### src/rtl/universal_shift_register.sv
// Universal shift register: hold, shift right, shift left or parallel load,
// selected per clock by a 2-bit mode code. Shifts are zero-filling and do not rotate.
module universal_shift_register #(
  parameter int WIDTH = 4
) (
  input  logic             clk,
  input  logic             clr,
  input  logic [WIDTH-1:0] parin,
  input  logic [0:1]       sel,
  output logic [WIDTH-1:0] out
);

  // Mode codes by numeric value of sel (sel[0] is the MSB of the code).
  localparam logic [1:0] MODE_HOLD  = 2'b00;
  localparam logic [1:0] MODE_SHR   = 2'b01;
  localparam logic [1:0] MODE_SHL   = 2'b10;
  localparam logic [1:0] MODE_LOAD  = 2'b11;

  logic [1:0]       mode;
  logic [WIDTH-1:0] next_val;

  assign mode = sel;

  // Next-value selection; anything that is not a recognised code (X/Z in simulation) holds.
  always_comb begin
    next_val = out;
    case (mode)
      MODE_HOLD: next_val = out;
      MODE_SHR:  next_val = {1'b0, out[WIDTH-1:1]};
      MODE_SHL:  next_val = {out[WIDTH-2:0], 1'b0};
      MODE_LOAD: next_val = parin;
      default:   next_val = out;
    endcase
  end

  // Register with asynchronous clear taking priority over every mode.
  always_ff @(posedge clk or posedge clr) begin
    if (clr) begin
      out <= '0;
    end else begin
      out <= next_val;
    end
  end

endmodule

### config.mk
export PLATFORM = ihp-sg13g2
export DESIGN_NAME = universal_shift_register
export DESIGN_NICKNAME = d
export VERILOG_FILES = /design/src/rtl/universal_shift_register.sv
export SDC_FILE = /design/constraint.sdc
export NUM_CORES = 1
export LEC_CHECK = 0
export BUFFER_PORTS_ARGS = -buffer_cell sg13g2_buf_2
export CAP_MARGIN = 10
export CORE_AREA = 18 18 81 84
export DETAILED_ROUTE_END_ITERATION = 6
export DIE_AREA = 0 0 99 102
export HOLD_SLACK_MARGIN = 0.06
export PLACE_DENSITY = 0.3
export SKIP_CTS_REPAIR_TIMING = 1
export SLEW_MARGIN = 10
export SYNTH_ARGS = -nofsm -noshare
export SYNTH_HDL_FRONTEND = slang
export SYNTH_SLANG_ARGS = --single-unit
### constraint.sdc
create_clock -name clk -period 0.8 [get_ports clk]
set_clock_uncertainty 0.2 [all_clocks]
set_input_delay 0.08 -clock clk [delete_from_list [all_inputs] [get_ports clk]]
set_output_delay 0.08 -clock clk [all_outputs]
set_load 0.05 [all_outputs]
==> results of run 1 <==
[per-stage QoR]
stage,util,instances,setup slack (ps)
floorplan,-,13,3.71
global placement,0.120,25,38.9
detailed placement,0.120,25,34.2
CTS,0.127,28,10.6
global route,0.129,28,7.01
finish,0.129,28,38.5
[placed cells by master (no fill, tap or decap)]
cell,n
mux4_1,2
and2_1,1
buf_1,1
dfrbpq_2,4
nor2b_1,1
buf_4,1
mux2_1,4
inv_1,1
buf_2,13
[synthesized netlist by cell type]
cell	number	area share
dfrbpq_1	4	0.53
mux2_1	4	0.20
mux4_1	2	0.21
and2_1	1	0.025
inv_1	1	0.015
nor2b_1	1	0.025
[worst max-delay path by stage]
stage	startpoint	cells past startpoint	to	slack, ps
after global routing	out[1]	1	out[1]	7
after floorplan	out[1]	2	out[0]	4
after global placement	sel[0]	3	out[0]	40
after CTS	out[2]	1	out[2]	10
after detailed placement	sel[0]	3	out[0]	30
final	out[1]	1	out[1]	40
[metal layers]
layer,GRT usage,vias to the layer above,part of all wire
Metal4,0,0,0
Metal2,0.0339,59,0.52
Metal1,-,84,-
Metal5,0,-,0
Metal3,0.0201,0,0.48
[logic make-up after synthesis]
logic type | count (synthesis) | share of synthesized area
muxes | 6 | 0.404
DFF | 4 | 0.532
and+or+nand+nor | 2 | 0.0493
buffers and inverters | 1 | 0.0148
[where the power goes]
part	switching (mW)	internal, mW
Combinational	0.0773	0.0669
Clock	0.0453	0.0729
Sequential	0.0200	0.319
[area by class of cell]
class,instances,area [um^2],share of cell area
clock buffers,3,27.2,0.0528
repair buffers,12,112,0.218
inverters,1,5.44,0.0106
multi-input cells,8,167,0.324
flip-flops and latches,4,203,0.394
==> qor.yml, run 1 <==
yosys:
  ys_seq_area_frac: 0.532
  synth_area_um2: 368
  syn_inst: 13
  ys_ff_latch: 4
  synth_warnings: 1
  avgSynthCellArea_um2: 28.3
  synthesis.nets: 21
  synth_cell_types: 6
power:
  power.leakage_nw: 219
  p_total_uw: 602
  vdd_drop_max_v: 0.00326
  power_density_mw_per_mm2: 1170
route:
  metal2_length_um: 435
  routed_wl_um: 836
  drt_iter0_drc: 4
  drcViolationCount: 0
  route.metal4.wl_um: 0
  vias: 143
  drt_pass1_iterations: 2
  drtAntennaViolNets: 0
  via_per_inst: 5.11
  wl_metal3_um: 400
  routedWlPerCell_um: 29.9
worst_setup_path:
  critPathBufInv: 1
  critPathTopFamily: "flip-flops"
  path_cells: "buf_2"
  arrival_ps: 480
  critPathSlowestCell: "dfrbpq_2"
  r2r-end: "out[3]"
  crit-reg2reg-launch: "out[2]"
  worstPathMaxFanout: 4
  worst_setup_path_start_kind: "flop"
  critPathKind: "flop to primary output"
  worstPathRequired_ps: 520
  cp-end-kind: "primary output"
  max_stage_delay_ps: 200
  reg2reg_slack_ps: 60
  r2r_cells: 2
floorplanning:
  fp.dieArea_mm2: 0.0101
  io_pins: 12
  n_tap_cell: 0
  die_h_um: 102
  start_util: 0.0919
  die_w_um: 99
  coreArea_mm2: 0.00401
  rows: 17
placement:
  placed_cell_area_um2: 483
  place.gp.congestion: 0.502
  portBuffers: 11
timing:
  slew_headroom: 0.955
  rsz0062_at_grt: "no"
  final_max_slew_viol_count: 0
  finalHoldViolCount: 2
  drv_fanout: 0
  fmaxAchievable_mhz: 1310
  setup_viol: 0
  timing.final.crit_share: 0.952
  whs_ps: -29.3
  worst_slew_pin_slew_ps: 114
  totalNegativeSetupSlack_ps: 0
  layout_min_cycle_time_ps: 761
clocking:
  cts-htree-levels: 1
  root_buffer: "buf_2"
  clock-sinks: 4
  clkTransAtPathRegs_ps: 30
  max-clock-path-buffers: 2
  cts_tree: "done"
  numCtsBuffers: 3
  insertion_delay_ps: 130
layout:
  design_area_um2: 515
  area_growth_pct: 39.9
  top_regs: "out: 4 flops"
  layout-drive-gt1-share: 0.643
  finalNetCount: 38
  largest_reg_flops: 4
  diodes: 0
  fillCellCount: 309
  top_register: "out"
global_routing:
  grt_max_degree: 6
  grt_pass1_vias: 177
  grt_use_total: 0.0131
  overflow: 0
  grt_antenna_before_repair: 0
  grt_first_pass_wirelength_um: 1270
worst_hold_path:
  hold_end: "out[1]"
  hold_depth: 2
  hold_start: "sel[0]"
  hold_path_class: "input port to flop"
outcome:
  violations: "negative hold slack"
  outcome: "finished, violations left"
job:
  maxCapViolCount: 0
(Power assumes the default switching activity.)
==> run 2: changes to the inputs <==
--- a/config.mk
+++ b/config.mk
@@ -12,6 +12,7 @@
 export DIE_AREA = 0 0 99 102
 export HOLD_SLACK_MARGIN = 0.06
 export PLACE_DENSITY = 0.3
+export REMOVE_ABC_BUFFERS = 1
 export SKIP_CTS_REPAIR_TIMING = 1
 export SLEW_MARGIN = 10
 export SYNTH_ARGS = -nofsm -noshare
==> run 2 against run 1 <==
Net effect:
- the run still ends with negative hold slack unresolved
- largest cell class unchanged
- first-iteration DRC count rose to 4.8 times the previous value
- critical endpoint is now out[3]
- maximum frequency fell by 1.5%
- die area did not move
- clock-buffer cell count did not move
- cell count did not move
- sequential share of layout area fell by 3.0 points
- clock power rose by 3%
- critical path type unchanged
- combinational power rose by 18%
==> qor.yml, run 2 (synthesis results as in run 1) <==
floorplanning:
  die_h_um: 102
  fp.dieArea_mm2: 0.0101
  coreArea_mm2: 0.00401
  n_tap_cell: 0
  rows: 17
  io_pins: 12
  die_w_um: 99
  start_util: 0.0919
route:
  drtAntennaViolNets: 0
  via_per_inst: 5.46
  routed_wl_um: 886
  drcViolationCount: 0
  drt_pass1_iterations: 2
  vias: 153
  drt_iter0_drc: 19
  routedWlPerCell_um: 31.6
power:
  p_sw_uw: 151
  vdd_drop_max_v: 0.00332
  p_clk_frac: 0.196
  power_density_mw_per_mm2: 1160
  power.leakage_nw: 219
  combPwrFrac: 0.271
  swShare: 0.241
  internal_power_uw: 474
  p_total_uw: 625
  p_seq_frac: 0.533
timing:
  drv_fanout: 0
  setup_viol: 0
  finalHoldViolCount: 2
  whs_ps: -9.27
  slew_headroom: 0.953
  worst_slew_pin_slew_ps: 117
  timing.final.crit_share: 0.967
  fmaxAchievable_mhz: 1290
  final_max_slew_viol_count: 0
  rsz0062_at_grt: "no"
  layout_min_cycle_time_ps: 773
layout:
  area_growth_pct: 45.8
  final_common_cell: "buf_2"
  finalNetCount: 38
  diodes: 0
  seq_area_um2: 196
  top_register: "out"
  largest_reg_flops: 4
  layout-drive-gt1-share: 0.500
  multi_input_area_um2: 167
  final_util: 0.134
  top_regs: "out: 4 flops"
  design_area_um2: 537
  fillCellCount: 303
  layout_common_cells: "11 x buf_2, 4 x mux2_1, 4 x dfrbpq_1"
worst_setup_path:
  cp-end-kind: "primary output"
  reg2reg_slack_ps: 30
  worstPathRequired_ps: 520
  worst_setup_path_start_kind: "flop"
  path_cells: "buf_2"
  crit-reg2reg-launch: "out[2]"
  r2r-end: "out[3]"
  critPathKind: "flop to primary output"
  critPathSlowestCell: "dfrbpq_1"
  arrival_ps: 490
  critPathTopFamily: "flip-flops"
  max_stage_delay_ps: 200
  r2r_cells: 2
  worstPathMaxFanout: 3
  critPathBufInv: 1
global_routing:
  grt_antenna_before_repair: 0
  grt_pass1_vias: 193
  grt_max_degree: 5
  grt_use_total: 0.0142
  grt_first_pass_wirelength_um: 1290
  overflow: 0
outcome:
  violations: "negative hold slack"
  outcome: "finished, violations left"
placement:
  portBuffers: 11
  placed_cell_area_um2: 475
  place.gp.congestion: 0.519
  post-dp-hpwl_um: 767
clocking:
  cts-htree-levels: 1
  insertion_delay_ps: 140
  cts_tree: "done"
  clock-sinks: 4
  numCtsBuffers: 3
  root_buffer: "buf_2"
  clkTransAtPathRegs_ps: 30
  max-clock-path-buffers: 2
worst_hold_path:
  hold_path_class: "input port to flop"
  hold_start: "sel[1]"
  hold_end: "out[0]"
  hold_depth: 2
job:
  maxCapViolCount: 0
## run 2: cell count changes in the layout (fill, tap and decap cells not counted)
cell | previous run | this run
dfrbpq_1 | 0 | 4
dfrbpq_2 | 4 | 0
buf_2 | 13 | 11
buf_8 | 0 | 2
## run 2: area by class of cell
class | count | area share
Sequential cell | 4 | 0.365
Multi-Input combinational cell | 8 | 0.311
Timing Repair Buffer | 12 | 0.264
Clock buffer | 3 | 0.0507
Inverter | 1 | 0.0101
## run 2: worst reg2reg max path, delay by kind of cell, from the launching register on
| kind | cells | stage delay [ps] |
|---|---|---|
| muxes | 2 | 240 |
| DFF | 1 | 210 |
## run 2: stage by stage
stage | worst slack, ps | hold WS (ps) | TNS, ps | std cells
floorplan | -67.8 | 3.37 | -240 | 13
global placement | 38.2 | 135 | 0 | 25
detailed placement | 40.7 | 137 | 0 | 25
CTS | -3.88 | -13.4 | -4.82 | 28
global route | 1.08 | -15.5 | 0 | 28
finish | 26.8 | -9.27 | 0 | 28
## run 2: layer usage
layer   share of wire  wire length (um)  GRT usage  up-vias
Metal1              -                 -          -       84
Metal2           0.31               276     0.0202       69
Metal3           0.69               609     0.0346        0
Metal4              0                 0          0        0
Metal5              0                 0          0        -
## run 2: worst max-delay path by stage
stage	from	endpoint	slack (ps)	cells past startpoint
2_1_floorplan	out[1]	out[0]	-70	2
3_3_place_gp	sel[0]	out[0]	40	3
3_5_place_dp	sel[0]	out[3]	40	3
4_1_cts	out[2]	out[2]	-4	1
5_1_grt	out[3]	out[3]	1	1
6_report	out[3]	out[3]	30	1
## run 2: power groups by stage
stage	Combinational, mW	Sequential [mW]	Clock (mW)
5_1_grt	0.179	0.337	0.138
3_5_place_dp	0.146	0.330	0
3_3_place_gp	0.148	0.332	0
4_1_cts	0.145	0.329	0.126
2_1_floorplan	0.0425	0.380	0
6_report	0.170	0.333	0.122
==> run 3: changes to the inputs <==
--- a/config.mk
+++ b/config.mk
@@ -11,7 +11,7 @@
 export DETAILED_ROUTE_END_ITERATION = 6
 export DIE_AREA = 0 0 99 102
 export HOLD_SLACK_MARGIN = 0.06
-export PLACE_DENSITY = 0.3
+export PLACE_DENSITY_LB_ADDON = 0.1
 export REMOVE_ABC_BUFFERS = 1
 export SKIP_CTS_REPAIR_TIMING = 1
 export SLEW_MARGIN = 10
==> run 3 against run 2 <==
Net effect:
- the run still ends with negative hold slack unresolved
- cell count unchanged
- clock power about the same
- non-clock buffer count unchanged
- routed wire length up 8.7%
- largest power group unchanged
==> qor.yml, run 3 (synthesis results as in run 1) <==
outcome:
  outcome: "finished, violations left"
  violations: "negative hold slack"
placement:
  portBuffers: 11
  placedCellCount: 25
  placed_cell_area_um2: 475
  place.gp.congestion: 0.509
worst_setup_path:
  critPathBufInv: 1
  path_cells: "buf_4"
  critPathTopFamily: "flip-flops"
  reg2reg_slack_ps: 50
  max_stage_delay_ps: 200
  critPathKind: "flop to primary output"
  arrival_ps: 480
  worstPathMaxFanout: 3
  worst_setup_path_start_kind: "flop"
  worstPathRequired_ps: 520
  critPathSlowestCell: "dfrbpq_1"
  cp-end-kind: "primary output"
global_routing:
  grt_pass1_vias: 210
  grt_antenna_before_repair: 0
  grt_first_pass_wirelength_um: 1400
  overflow: 0
  grt_use_total: 0.0157
  grt_max_degree: 6
timing:
  fmaxAchievable_mhz: 1320
  rsz0062_at_grt: "no"
  timing.final.crit_share: 0.947
  whs_ps: -2.92
  totalNegativeSetupSlack_ps: 0
  final_max_slew_viol_count: 0
  layout_min_cycle_time_ps: 758
  finalHoldViolCount: 1
  worst_slew_pin_slew_ps: 118
  drv_fanout: 0
  slew_headroom: 0.953
  setup_viol: 0
floorplanning:
  start_util: 0.0919
  fp.dieArea_mm2: 0.0101
  io_pins: 12
  die_h_um: 102
  rows: 17
  die_w_um: 99
  n_tap_cell: 0
  coreArea_mm2: 0.00401
layout:
  finalNetCount: 38
  final_cells: 28
  layout_common_cells: "10 x buf_2, 4 x mux2_1"
  layout-drive-gt1-share: 0.571
  largest_reg_flops: 4
  design_area_um2: 546
  final_util: 0.136
  final_common_cell: "buf_2"
  top_regs: "out: 4 flops"
  fillCellCount: 304
  top_register: "out"
  area_growth_pct: 48.3
  diodes: 0
route:
  routed_wl_um: 963
  drt_iter0_drc: 2
  via_per_inst: 5.36
  drt_pass1_iterations: 3
  vias: 150
  drcViolationCount: 0
  drtAntennaViolNets: 0
  routedWlPerCell_um: 34.4
clocking:
  cts_tree: "done"
  cts-htree-levels: 1
  numCtsBuffers: 3
  clkTransAtPathRegs_ps: 30
  clock-sinks: 4
  root_buffer: "buf_2"
  insertion_delay_ps: 140
  max-clock-path-buffers: 2
worst_hold_path:
  hold_path_class: "input port to flop"
power:
  power.leakage_nw: 218
  power_density_mw_per_mm2: 1160
  vdd_drop_max_v: 0.00358
job:
  maxCapViolCount: 0
## run 3: cell types whose count changed in the layout (fill, tap and decap cells not counted)
cell / delta
buf_2: -1
dfrbpq_2: +2
buf_4: +1
dfrbpq_1: -2
## run 3: layer usage
metal | global-route usage | wire (um) | share of wire | vias up
Metal5 | 0 | 0 | 0 | -
Metal4 | 0 | 0 | 0 | 0
Metal1 | - | - | - | 84
Metal2 | 0.0254 | 409 | 0.42 | 66
Metal3 | 0.0360 | 553 | 0.57 | 0
## run 3: cell type report
cell class                      instances  area (um^2)  area share
Sequential cell                         4          200       0.365
Multi-Input combinational cell          8          167       0.306
Timing Repair Buffer                   12          147       0.269
Clock buffer                            3         27.2      0.0498
Inverter                                1         5.44     0.00997
## run 3: worst paths after layout
check	from	end	cells past startpoint
min in group asynchronous	clr	out[0]	2
setup / recovery	out[3]	out[3]	1
setup reg to reg	out[2]	out[3]	2
max in group asynchronous	clr	out[2]	2
hold reg to reg	out[0]	out[0]	2
hold / removal	sel[1]	out[0]	2
## run 3: stage by stage
step | total power, mW | worst slack (ps)
2_1_floorplan | 0.422 | -67.8
3_3_place_gp | 0.481 | 19.8
3_5_place_dp | 0.478 | 23.5
4_1_cts | 0.608 | -20.4
5_1_grt | 0.667 | 9.60
6_report | 0.636 | 42.3
## run 3: power by group
group	total (mW)	internal, mW	switching, mW
combinational	0.173	0.0934	0.0793
clock	0.124	0.0731	0.0506
sequential	0.339	0.315	0.0241
